<file path="config.mk">
export PLATFORM = ihp-sg13g2
export DESIGN_NAME = io_handshake_unit
export DESIGN_NICKNAME = d
export VERILOG_FILES = /design/src/rtl/io_handshake_unit_pkg.sv /design/src/rtl/io_handshake_unit_button_debouncer.sv /design/src/rtl/io_handshake_unit.sv
export SDC_FILE = /design/constraint.sdc
export NUM_CORES = 1
export LEC_CHECK = 0
export BUFFER_PORTS_ARGS = -buffer_cell sg13g2_buf_2
export CAP_MARGIN = 15
export CORE_MARGIN = 30
export CORE_UTILIZATION = 35
export DETAILED_ROUTE_END_ITERATION = 7
export PLACE_DENSITY = 0.59
export RECOVER_POWER = 100
export SLEW_MARGIN = 20
export SYNTH_ARGS = -nofsm -noshare
export SYNTH_HDL_FRONTEND = slang
export SYNTH_SLANG_ARGS = --single-unit
</file>
<file path="constraint.sdc">
create_clock -name clock -period 1.5 [get_ports clock]
set_clock_uncertainty 0.05 [all_clocks]
set_input_delay 0.075 -clock clock [delete_from_list [all_inputs] [get_ports clock]]
set_output_delay 0.075 -clock clock [all_outputs]
set_load 0.01 [all_outputs]
</file>
<file path="src/rtl/io_handshake_unit_pkg.sv">
// Shared definitions for the IN/OUT handshake responder and its board wrapper:
// the handshake FSM state encoding and the default switch zero-extension width.
package io_handshake_unit_pkg;

  // Handshake FSM states
  typedef enum logic [2:0] {
    IDLE         = 3'd0,
    WAIT_RELEASE = 3'd1,
    WAIT_PRESS   = 3'd2,
    CAPTURE      = 3'd3,
    HOLD         = 3'd4
  } ioState_t;

  // Default datapath and switch widths used by the board wrapper
  localparam int DATA_W_DEFAULT = 32;
  localparam int SW_W_DEFAULT   = 16;

  // Number of zero bits prepended to the switch bank to fill the datapath
  localparam int SW_ZEXT = DATA_W_DEFAULT - SW_W_DEFAULT;

endpackage

</file>
<file path="src/rtl/io_handshake_unit_button_debouncer.sv">
// Pushbutton conditioning: two-flop synchronizer, run-length debouncer holding a
// clean level, and a one-cycle press pulse on every clean rising transition.
module button_debouncer #(
  parameter int DEBOUNCE_CYCLES = 50000
) (
  input  logic clock,
  input  logic reset,
  input  logic button,
  output logic level,
  output logic press
);

  // Wide enough to hold DEBOUNCE_CYCLES-1, with at least one bit
  localparam int CntW = (DEBOUNCE_CYCLES > 1) ? $clog2(DEBOUNCE_CYCLES) : 1;
  localparam logic [CntW-1:0] CntLast = CntW'(DEBOUNCE_CYCLES - 1);

  logic            syncMetaReg;
  logic            syncOutReg;
  logic            levelReg;
  logic            pressReg;
  logic [CntW-1:0] cntReg;

  // Synchronize the raw button, count consecutive samples that disagree with the
  // clean level, and flip the level once the disagreement has lasted long enough
  always_ff @(posedge clock or posedge reset) begin
    if (reset) begin
      syncMetaReg <= 1'b0;
      syncOutReg  <= 1'b0;
      levelReg    <= 1'b0;
      pressReg    <= 1'b0;
      cntReg      <= '0;
    end else begin
      syncMetaReg <= button;
      syncOutReg  <= syncMetaReg;
      pressReg    <= 1'b0;
      if (syncOutReg == levelReg) begin
        cntReg <= '0;
      end else if (cntReg == CntLast) begin
        // A toggle from 0 is a press; the pulse lines up with the new level
        levelReg <= ~levelReg;
        pressReg <= ~levelReg;
        cntReg   <= '0;
      end else begin
        cntReg <= cntReg + 1'b1;
      end
    end
  end

  assign level = levelReg;
  assign press = pressReg;

endmodule

</file>
<file path="src/rtl/io_handshake_unit.sv">
// Responder for the processor's IN/OUT protocol. IN stalls the CPU until a clean
// button press, then captures the switches and releases exactly one instruction.
// OUT writes the display register.
// Optional feature macro IO_ECHO_EN: when defined, a capture also copies the
// zero-extended switches into the display.
// SW_W must not exceed DATA_W; DEBOUNCE_CYCLES must be at least 1.
module io_handshake_unit
  import io_handshake_unit_pkg::*;
#(
  parameter int DATA_W          = 32,
  parameter int SW_W            = 16,
  parameter int DEBOUNCE_CYCLES = 50000
) (
  input  logic              clock,
  input  logic              reset,
  input  logic              In,
  input  logic              Out,
  input  logic              Button,
  input  logic [SW_W-1:0]   Switches,
  input  logic [DATA_W-1:0] OutData,
  output logic [DATA_W-1:0] InData,
  output logic              InValid,
  output logic              CpuEnable,
  output logic [DATA_W-1:0] Display
);

  ioState_t          stateReg;
  logic [DATA_W-1:0] inDataReg;
  logic              inValidReg;
  logic [DATA_W-1:0] displayReg;
  logic              cleanLevel;
  logic              press;
  logic [DATA_W-1:0] switchesExt;

  button_debouncer #(
    .DEBOUNCE_CYCLES(DEBOUNCE_CYCLES)
  ) uDebouncer (
    .clock (clock),
    .reset (reset),
    .button(Button),
    .level (cleanLevel),
    .press (press)
  );

  assign switchesExt = DATA_W'(Switches);

  // Handshake FSM; InValid is registered so it is high exactly while in CAPTURE
  always_ff @(posedge clock or posedge reset) begin
    if (reset) begin
      stateReg   <= IDLE;
      inDataReg  <= '0;
      inValidReg <= 1'b0;
    end else begin
      inValidReg <= 1'b0;
      case (stateReg)
        IDLE: begin
          // A button already held when IN arrives must be released first
          if (In) begin
            stateReg <= cleanLevel ? WAIT_RELEASE : WAIT_PRESS;
          end
        end
        WAIT_RELEASE: begin
          if (!In) begin
            stateReg <= IDLE;
          end else if (!cleanLevel) begin
            stateReg <= WAIT_PRESS;
          end
        end
        WAIT_PRESS: begin
          if (!In) begin
            stateReg <= IDLE;
          end else if (press) begin
            stateReg   <= CAPTURE;
            inValidReg <= 1'b1;
          end
        end
        CAPTURE: begin
          inDataReg <= switchesExt;
          stateReg  <= HOLD;
        end
        HOLD: begin
          // Parked until the IN instruction retires, so one press gives one capture
          if (!In) begin
            stateReg <= IDLE;
          end
        end
        default: stateReg <= IDLE;
      endcase
    end
  end

  // Display register: OUT writes it unless an IN is in progress
  always_ff @(posedge clock or posedge reset) begin
    if (reset) begin
      displayReg <= '0;
    end else begin
      if (Out && !In) begin
        displayReg <= OutData;
      end
`ifdef IO_ECHO_EN
      if (stateReg == CAPTURE) begin
        displayReg <= switchesExt;
      end
`endif
    end
  end

  // CPU enable: stall in the same cycle IN rises, release once captured
  always_comb begin
    CpuEnable = 1'b0;
    case (stateReg)
      IDLE:                       CpuEnable = !In;
      WAIT_RELEASE, WAIT_PRESS:   CpuEnable = 1'b0;
      CAPTURE, HOLD:              CpuEnable = 1'b1;
      default:                    CpuEnable = 1'b0;
    endcase
  end

  assign InData  = inDataReg;
  assign InValid = inValidReg;
  assign Display = displayReg;

endmodule

</file>
==> results.sh, run 1 <==
export IMPL_status="finished, violations left"
export IMPL_violations="fanout limit"
export IMPL_yosysTopAreaCellShare=0.6506
export IMPL_multi_input_area_sq_um=1680
export IMPL_vias_per_cell=5.261
export IMPL_drt_total_wl_mm=12.40
export IMPL_synth_most_common_cell="dfrbpq_1"
export IMPL_antenna_cells=0
export IMPL_ir_drop_mv=17.30
export IMPL_numCtsBuffers=17
export IMPL_drc=0
export IMPL_ant_nets=0
export IMPL_switching_share=0.1585
export IMPL_drive_above_1_share=0.1675
export IMPL_seq_power_share=0.619
export IMPL_drv_slew=0
export IMPL_power_density_nw_per_um2=590.4
export IMPL_htreeDepth=4
export IMPL_grt_overflow=0
export IMPL_ys_ff_latch=72
export IMPL_path_max_fanout=8
export IMPL_cp_data_required_time_ps=1370
export IMPL_seqCellArea_sq_um=3527
export IMPL_grt_pass1_wl_mm=18.01
export IMPL_place_inst=342
export IMPL_first_pass_iters=4
export IMPL_max_clock_freq_mhz=764.9
export IMPL_total_power_mw=4.490
export IMPL_clock_latency_ps=330
export IMPL_fill_cells=809
export IMPL_cts_tree="built"
export IMPL_cts_clk_slew_worst_paths_ps=30
export IMPL_crit_type="reg2out"
export IMPL_fin_area_sq_um=7604
export IMPL_setup_slack_ps=192.6
export IMPL_coreArea_sq_um=14980
export IMPL_net_switching_power_mw=0.7117
export IMPL_portBuffers=102
export IMPL_synth_largest_area_cell="dfrbpq_1"
export IMPL_synthMuxAreaShare=0.1640
export IMPL_antenna_found_initial=0
export IMPL_die_h_um=184.5
export IMPL_worstMarginPinSlew_ps=296.3
export IMPL_fin_crit_sh=0.8716
export IMPL_die_w_um=184.5
export IMPL_dpl_cell_area_sq_um=6452
export IMPL_yosys_area_share_simple=0.09538
export IMPL_syn_area_sq_um=5421
export IMPL_pre_cts_slack_ps=201.8
export IMPL_rr_startpoint="uDebouncer.cntReg[0]"
export IMPL_grt_max_degree=17
export IMPL_synthToLayoutAreaGrowth_pct=40.26
export IMPL_hp_start="uDebouncer.syncMetaReg"
export IMPL_min_period_ps=1307
export IMPL_yosys_warnings=1
export IMPL_pwr_share_clk=0.295
export IMPL_initial_core_util=0.3619
export IMPL_worstHoldPathType="reg2reg"
export IMPL_num_vias=2199
export IMPL_ys_flop_type="dfrbpq_1"
export IMPL_die_area_sq_um=34020
export IMPL_p_comb_frac=0.086
export IMPL_synth_xor_area_frac=0.03748
export IMPL_synth_compound_area_share=0.01238
export IMPL_io_pins=119
export IMPL_p_leak_nw=522.5
export IMPL_startpoint_type="flip-flop"
export IMPL_yosysSeqAreaShare=0.6506
export IMPL_clock_path_buffers=2
export IMPL_setup_violations_final=0
export IMPL_postCtsSetupBuffers=0
export IMPL_synth_cell_types=24
export IMPL_rows=32
export IMPL_rsz0062_at_grt="no"
export IMPL_final_nets=465
export IMPL_drv_fanout=1
export IMPL_wl_per_cell_um=29.67
export IMPL_syn_avg_cell_area_sq_um=23.78
export IMPL_synth_comb_area_leader="multiplexers"
export IMPL_n_tap_cell=0
export IMPL_p_int_mw=3.777
export IMPL_cp_end_kind="primary output"
export IMPL_maxSlewHeadroom=0.8818
export IMPL_gp_congestion=0.5663
export IMPL_max_cap_violations=0
export IMPL_netlist_top_cells_count="dfrbpq_1 (72), mux2_1 (49), nor2_1 (20)"
export IMPL_drt_iter0_drc=39
export IMPL_final_cells=418
export IMPL_synth_cells=228
export IMPL_clock_sinks=72
export IMPL_critPathLaunch="stateReg[1]"
export IMPL_cts_root_buffer="buf_4"
export IMPL_dp_hpwl_mm=9.418
export IMPL_finalSetupTns_ps=0
export IMPL_finalHoldViolations=0
export IMPL_grt_use_total=0.04913
export IMPL_synth_area_top_cells="dfrbpq_1 (65%), mux2_1 (16%), nor2_1 (2.7%), xnor2_1 (2.7%), buf_1 (2.5%)"
export IMPL_grt_pass1_vias=2478
export IMPL_arrival_ps=1180
[critical path, cell delays in order (launching register included)]
cell,delay (ps)
dfrbpq_1,210
nand2_1,100
nor2_2,200
buf_1,160
a21o_1,90
buf_1,100
[per-stage QoR]
step	hold slack, ps	utilization
floorplan	57.23	-
global placement	119.1	0.4307
detailed placement	120.3	0.4307
CTS	133.0	0.5156
global route	146.7	0.5076
finish	144.9	0.5076
[path summary, 6_finish.rpt]
| check | cells past startpoint | slack [ps] | end |
|---|---|---|---|
| max in group asynchronous | 5 | 480 | Display[13] |
| min in group asynchronous | 3 | 370 | uDebouncer.cntReg[15] |
| min reg2reg | 0 | 140 | uDebouncer.syncOutReg |
| max reg2reg | 4 | 210 | uDebouncer.cntReg[8] |
| max | 5 | 190 | CpuEnable |
| min | 0 | 140 | uDebouncer.syncOutReg |
[area by class of cell]
| type | count | share of cell area |
|---|---|---|
| Tie cell | 16 | 0.01527 |
| Sequential cell | 72 | 0.4639 |
| Multi-Input combinational cell | 126 | 0.2210 |
| Clock inverter | 8 | 0.005727 |
| Inverter | 5 | 0.003579 |
| Timing Repair Buffer | 174 | 0.2391 |
| Clock buffer | 17 | 0.05154 |
[power groups by stage]
stage	Combinational [mW]	Clock, mW	Sequential, mW
2_1_floorplan	0.130	0	2.83
4_1_cts	0.417	1.36	2.78
3_3_place_gp	0.334	0	2.80
5_1_grt	0.423	1.44	2.79
6_report	0.385	1.32	2.78
3_5_place_dp	0.333	0	2.81
[cell usage in the layout (no fill, tap or decap), drive strengths merged, types with 5 or more instances in the layout]
cell and n:
nand4 5, mux2 49, dlygate4sd3 51, inv 13, xnor2 10, nand2 5, nor4 5, dfrbpq 72
buf 140, nand3 6, tielo 16, nor2 20
[per-layer routing]
| metal | global-route usage | routed length [um] | up-vias |
|---|---|---|---|
| Metal5 | 0 | 0 | - |
| Metal4 | 0 | 13 | 0 |
| Metal3 | 0.09122 | 6321 | 6 |
| Metal2 | 0.1065 | 6066 | 1010 |
| Metal1 | - | - | 1183 |
[cell families (layout without fill, tap and decap cells)]
family	Yosys count	in the layout
AO/OA/AOI/OAI	7	7
other	1	16
buffers and inverters	29	204
AND/OR/NAND/NOR	56	56
flip-flops	72	72
XOR/XNOR	14	14
multiplexers	49	49
[flip-flops by register name, indices dropped and copies added (netlist names)]
name	flops
Display	32
InData	16
uDebouncer.cntReg	16
stateReg	3
InValid	1
uDebouncer.level	1
uDebouncer.press	1
uDebouncer.syncMetaReg	1
uDebouncer.syncOutReg	1
[what timing repair did]
action | CTS | global route
endpoints found under the setup margin | 1 | 0
hold endpoints to repair | 55 | 0
hold buffers | 51 | 0
resized for setup | 1 | 0
No activity file was read; power rests on OpenSTA's default activity.
==> inputs of run 2 (changes only) <==
ABC_AREA = 1   (was not set)
GPL_TIMING_DRIVEN = 0   (was not set)
PLACE_DENSITY = 0.6   (was 0.59)
==> results.sh, run 2 <==
export IMPL_worstMarginPinSlew_ps=247.0
export IMPL_syn_avg_cell_area_sq_um=22.09
export IMPL_antenna_found_initial=0
export IMPL_synth_cell_types=23
export IMPL_cp_end_kind="flip-flop"
export IMPL_first_pass_iters=4
export IMPL_finalHoldViolations=0
export IMPL_synth_area_top_cells="dfrbpq_1 (65%), mux2_1 (16%), nor2_1 (3.0%), buf_1 (2.8%), nor3_1 (2.5%)"
export IMPL_path_common_cell="buf_1"
export IMPL_worstHoldPathType="in2reg"
export IMPL_gp_congestion=0.5715
export IMPL_status="finished, violations left"
export IMPL_crit_type="reg2reg"
export IMPL_netlist_top_cells_count="dfrbpq_1 (72), mux2_1 (48), inv_1 (22), nor2_1 (22), buf_1 (21)"
export IMPL_grt_overflow=0
export IMPL_antenna_cells=0
export IMPL_largest_reg_flops=32
export IMPL_r2r_cells=12
export IMPL_wl_per_cell_um=28.22
export IMPL_yosys_warnings=1
export IMPL_max_cap_violations=0
export IMPL_startpoint_type="flip-flop"
export IMPL_r2r_slack_ps=90
export IMPL_synthToLayoutAreaGrowth_pct=44.88
export IMPL_whs_ps=45.61
export IMPL_io_pins=119
export IMPL_violations="fanout limit"
export IMPL_vias_per_cell=5.173
export IMPL_drv_slew=0
export IMPL_drt_iter0_drc=75
export IMPL_pre_cts_slack_ps=-26.42
export IMPL_finalSetupTns_ps=0
export IMPL_path_max_fanout=3
export IMPL_arrival_ps=1550
export IMPL_clock_latency_ps=330
export IMPL_setup_slack_ps=93.06
export IMPL_yosysTopAreaCellShare=0.6546
export IMPL_numCtsBuffers=17
export IMPL_whs_path_depth=3
export IMPL_syn_area_sq_um=5389
export IMPL_drv_fanout=1
export IMPL_final_nets=510
export IMPL_initial_core_util=0.3597
export IMPL_synth_most_common_cell="dfrbpq_1"
export IMPL_grt_pass1_wl_mm=19.07
export IMPL_yosysSeqAreaShare=0.6546
export IMPL_power_density_nw_per_um2=703.7
export IMPL_clock_path_buffers=2
export IMPL_ir_drop_mv=9.932
export IMPL_clock_sinks=72
export IMPL_slowest_stage="dfrbpq_2"
export IMPL_crit_chain="nand2_2, nor3_2, nand4_1, buf_1, buf_1, buf_1, buf_1, buf_1, nor2_2, and2_1, nor2_1, nor3_1"
export IMPL_drc=0
export IMPL_portBuffers=102
export IMPL_min_period_ps=1407
export IMPL_coreArea_sq_um=14980
export IMPL_final_cells=463
export IMPL_mostFrequentLayoutCell="buf_1"
export IMPL_cts_root_buffer="buf_4"
export IMPL_setup_violations_final=0
export IMPL_fin_crit_sh=0.9380
export IMPL_max_stage_delay_ps=200
export IMPL_max_clock_freq_mhz=710.8
export IMPL_cts_clk_slew_worst_paths_ps=30
export IMPL_cp_num_buf_inv=5
export IMPL_ant_nets=0
export IMPL_n_tap_cell=0
export IMPL_ys_flop_type="dfrbpq_1"
export IMPL_critical_path_top_delay_family="simple AND/OR/NAND/NOR gates"
export IMPL_die_w_um=184.1
export IMPL_cts_tree="built"
export IMPL_total_power_mw=5.494
export IMPL_p_leak_nw=504.8
export IMPL_dp_hpwl_mm=9.706
export IMPL_ys_ff_latch=72
export IMPL_final_cell_mix="buf_1 (96), dfrbpq_1 (70), buf_2 (52), dlygate4sd3_1 (50), mux2_1 (48)"
export IMPL_rsz0062_at_grt="no"
export IMPL_drt_total_wl_mm=13.07
export IMPL_die_h_um=184.1
export IMPL_path_depth=12
export IMPL_synth_cells=244
export IMPL_place_inst=379
export IMPL_htreeDepth=4
export IMPL_grt_use_total=0.05231
export IMPL_synth_largest_area_cell="dfrbpq_1"
export IMPL_grt_max_degree=17
export IMPL_die_area_sq_um=33890
export IMPL_drive_above_1_share=0.1728
export IMPL_maxSlewHeadroom=0.9015
export IMPL_rows=32
export IMPL_grt_pass1_vias=2604
export IMPL_cp_data_required_time_ps=1650
export IMPL_num_vias=2395
-- run 2: changes by cell type after synthesis, moves of 3 or more --
cell / previous run / this run
nor3_2: 0 / 3
nand2_1: 5 / 15
buf_2: 5 / 0
nor3_1: 3 / 15
nand2b_1: 4 / 1
nand4_1: 5 / 2
xnor2_1: 10 / 0
xor2_1: 4 / 1
or3_1: 3 / 0
inv_1: 5 / 22
-- run 2: through the flow --
stage / instance area, sq um / utilization
2_1_floorplan: 5499 / -
3_3_place_gp: 6425 / 0.4289
3_5_place_dp: 6555 / 0.4376
4_1_cts: 7887 / 0.5265
5_1_grt: 7807 / 0.5212
6_report: 7807 / 0.5212
-- run 2: worst paths after layout --
check,end,startpoint
max in group asynchronous,Display[14],reset
setup reg to reg,uDebouncer.cntReg[9],uDebouncer.cntReg[0]
hold reg to reg,uDebouncer.syncOutReg,uDebouncer.syncMetaReg
hold / removal,Display[29],Out
setup / recovery,uDebouncer.cntReg[9],uDebouncer.cntReg[0]
min in group asynchronous,InData[15],reset
-- run 2: routing by layer --
metal   up-vias  GRT usage  routed length [um]
Metal1     1276          -                   -
Metal2     1087     0.1233                6659
Metal3       32    0.08866                6205
Metal4        0  0.0009141                 202
Metal5        -          0                   0
-- run 2: report_power, final --
group | total [mW] | internal, mW | switching [mW]
sequential | 3.21 | 3.09 | 0.120
clock | 1.35 | 0.819 | 0.527
combinational | 0.941 | 0.503 | 0.439
total | 5.49 | 4.41 | 1.09
-- run 2: cell families after synthesis --
group	after synthesis	synth area share
flops	72	0.6546
xor+xnor	1	0.002694
other cells	1	0.001347
compound gates	7	0.01211
mux	48	0.1616
buf+inv	43	0.05051
simple gates	72	0.1172
-- run 2: cell type report --
type | count | area, sq um
fill | 838 | 7172
clock buffer | 17 | 391.9
timing repair buffer | 179 | 1869
buffer | 21 | 154.2
sequential | 72 | 3531
tie | 16 | 116.1
inverter | 22 | 119.8
clock inverter | 8 | 43.55
multi-input combinational | 128 | 1582
-- run 2: repair_timing --
action                                  CTS  global route
setup buffers                             9             0
pin swaps                                 5             5
hold endpoints to repair                 51             0
endpoints found under the setup margin    3             6
cloned                                    0             0
hold buffers                             50             0
gates resized for setup                   4             5
-- run 2: tightest hold or removal path, cell delays in order --
cell and delay (ps):
buf_2 60, nand2_1 110, mux2_1 150
==> inputs of run 3 (changes only) <==
BUFFER_PORTS_ARGS = not set   (was -buffer_cell sg13g2_buf_2)
CORE_ASPECT_RATIO = 1.5   (was not set)
CORE_MARGIN = 17   (was 30)
DONT_BUFFER_PORTS = 1   (was not set)
PLACE_DENSITY = 0.5   (was 0.6)
==> results.sh, run 3 (same netlist as run 2, synthesis figures left out) <==
export IMPL_vias_per_cell=5.493
export IMPL_max_stage_delay_ps=190
export IMPL_grt_max_degree=17
export IMPL_ant_nets=0
export IMPL_multi_input_area_sq_um=1582
export IMPL_worstHoldPathType="in2reg"
export IMPL_io_pins=119
export IMPL_numCtsBuffers=17
export IMPL_slowest_stage="dfrbpq_2"
export IMPL_drt_iter0_drc=75
export IMPL_crit_chain="nand2_2, nor3_2, nand4_1, nor3_2, nand3_1, nor3_2, nand2_2, nand2b_2, nor2b_2"
export IMPL_num_vias=1994
export IMPL_clock_latency_ps=290
export IMPL_cts_root_buffer="buf_8"
export IMPL_final_cell_mix="dfrbpq_1 (71), dlygate4sd3_1 (52), mux2_1 (48), buf_1 (47), inv_1 (30)"
export IMPL_finalHoldViolations=0
export IMPL_grt_pass1_vias=2178
export IMPL_coreArea_sq_um=14860
export IMPL_path_common_cell="nor3_2"
export IMPL_total_power_mw=6.182
export IMPL_grt_use_total=0.05946
export IMPL_rows=39
export IMPL_max_cap_violations=0
export IMPL_clock_sinks=72
export IMPL_cts_clk_slew_worst_paths_ps=30
export IMPL_power_density_nw_per_um2=842.3
export IMPL_ir_drop_mv=13.58
export IMPL_die_h_um=186.0
export IMPL_fin_crit_sh=0.9522
export IMPL_drv_slew=0
export IMPL_cp_data_required_time_ps=1620
export IMPL_violations="fanout limit"
export IMPL_n_tap_cell=0
export IMPL_drive_above_1_share=0.07163
export IMPL_first_pass_iters=4
export IMPL_wl_per_cell_um=29.06
export IMPL_antenna_cells=0
export IMPL_grt_overflow=0
export IMPL_fill_cells=812
export IMPL_die_area_sq_um=25160
export IMPL_worstMarginPinSlew_ps=258.5
export IMPL_seqCellArea_sq_um=3529
export IMPL_status="finished, violations left"
export IMPL_startpoint_type="flip-flop"
export IMPL_largest_reg_flops=32
export IMPL_rsz0062_at_grt="yes"
export IMPL_min_period_ps=1428
export IMPL_portBuffers=0
export IMPL_gp_congestion=0.4934
export IMPL_grt_pass1_wl_mm=16.03
export IMPL_die_w_um=135.3
export IMPL_drv_fanout=1
export IMPL_initial_core_util=0.3626
export IMPL_crit_type="reg2reg"
export IMPL_antenna_found_initial=0
export IMPL_p_leak_nw=533.8
export IMPL_drc=0
export IMPL_synthToLayoutAreaGrowth_pct=36.20
export IMPL_max_clock_freq_mhz=700.1
export IMPL_dp_hpwl_mm=7.773
export IMPL_finalSetupTns_ps=0
export IMPL_cp_end_kind="flip-flop"
export IMPL_cts_tree="built"
export IMPL_htreeDepth=4
export IMPL_clock_path_buffers=2
export IMPL_path_max_fanout=5
export IMPL_maxSlewHeadroom=0.8969
export IMPL_drt_total_wl_mm=10.55
export IMPL_arrival_ps=1550
export IMPL_setup_violations_final=0
export IMPL_mostFrequentLayoutCell="dfrbpq_1"
export IMPL_final_nets=410
[run 3: cell count changes in the layout (fill, tap and decap cells not counted), moves of 2 or more]
cell	change
buf_1	-49
buf_16	+16
buf_2	-51
buf_4	-2
buf_8	-16
dlygate4sd3_1	+2
[run 3: timing repair]
action / CTS / global route
resized for setup: 0 / 2
pin swaps: 3 / 6
hold endpoints to repair: 52 / 0
setup buffers: 3 / 6
hold buffers: 52 / 0
endpoints found under the setup margin: 2 / 4
[run 3: stage by stage]
step | setup WS (ps) | area, sq um | hold slack [ps] | utilization | std cells
after floorplan | 168.8 | 5499 | 57.23 | - | 259
after global placement | -28.10 | 5499 | 57.57 | 0.3701 | 259
after detailed placement | -50.09 | 5630 | 57.60 | 0.3789 | 277
after CTS | 38.35 | 7294 | 83.38 | 0.4908 | 357
after global routing | -24.15 | 7339 | 77.18 | 0.4939 | 363
final | 71.65 | 7339 | 90.39 | 0.4939 | 363
[run 3: worst paths after layout]
path	slack, ps	to	start	cells past startpoint
worst max-delay path	70	uDebouncer.cntReg[15]	uDebouncer.cntReg[0]	9
worst min-delay path	90	stateReg[1]	In	4
worst max register to register	70	uDebouncer.cntReg[15]	uDebouncer.cntReg[0]	9
worst min register to register	150	uDebouncer.syncOutReg	uDebouncer.syncMetaReg	0
max in group asynchronous	830	InData[2]	reset	4
min in group asynchronous	200	Display[30]	reset	3
[run 3: area by class of cell]
cell class              instances  share of cell area
plain buffers                  21             0.02077
clock buffers                  17              0.1021
clock inverters                 8            0.005933
inverters                      22             0.01632
multi-input cells             128              0.2156
flip-flops and latches         72              0.4808
tie cells                      16             0.01582
repair buffers                 79              0.1426
[run 3: power by group]
group	switching, mW	internal, mW
sequential	0.252	3.09
clock	0.643	1.61
combinational	0.228	0.358
[run 3: metal layers]
| metal | wire, um | share of wire | track usage | vias up |
|---|---|---|---|---|
| Metal1 | - | - | - | 1076 |
| Metal2 | 6437 | 0.61 | 0.1688 | 910 |
| Metal3 | 4059 | 0.38 | 0.07891 | 8 |
| Metal4 | 52 | 0.0049 | 0 | 0 |
| Metal5 | 0 | 0 | 0 | - |
[run 3: worst max-delay path, delay by kind of cell (launching register included)]
kind             cells  cell delay, ps
and+or+nand+nor      9            1050
DFF                  1             190
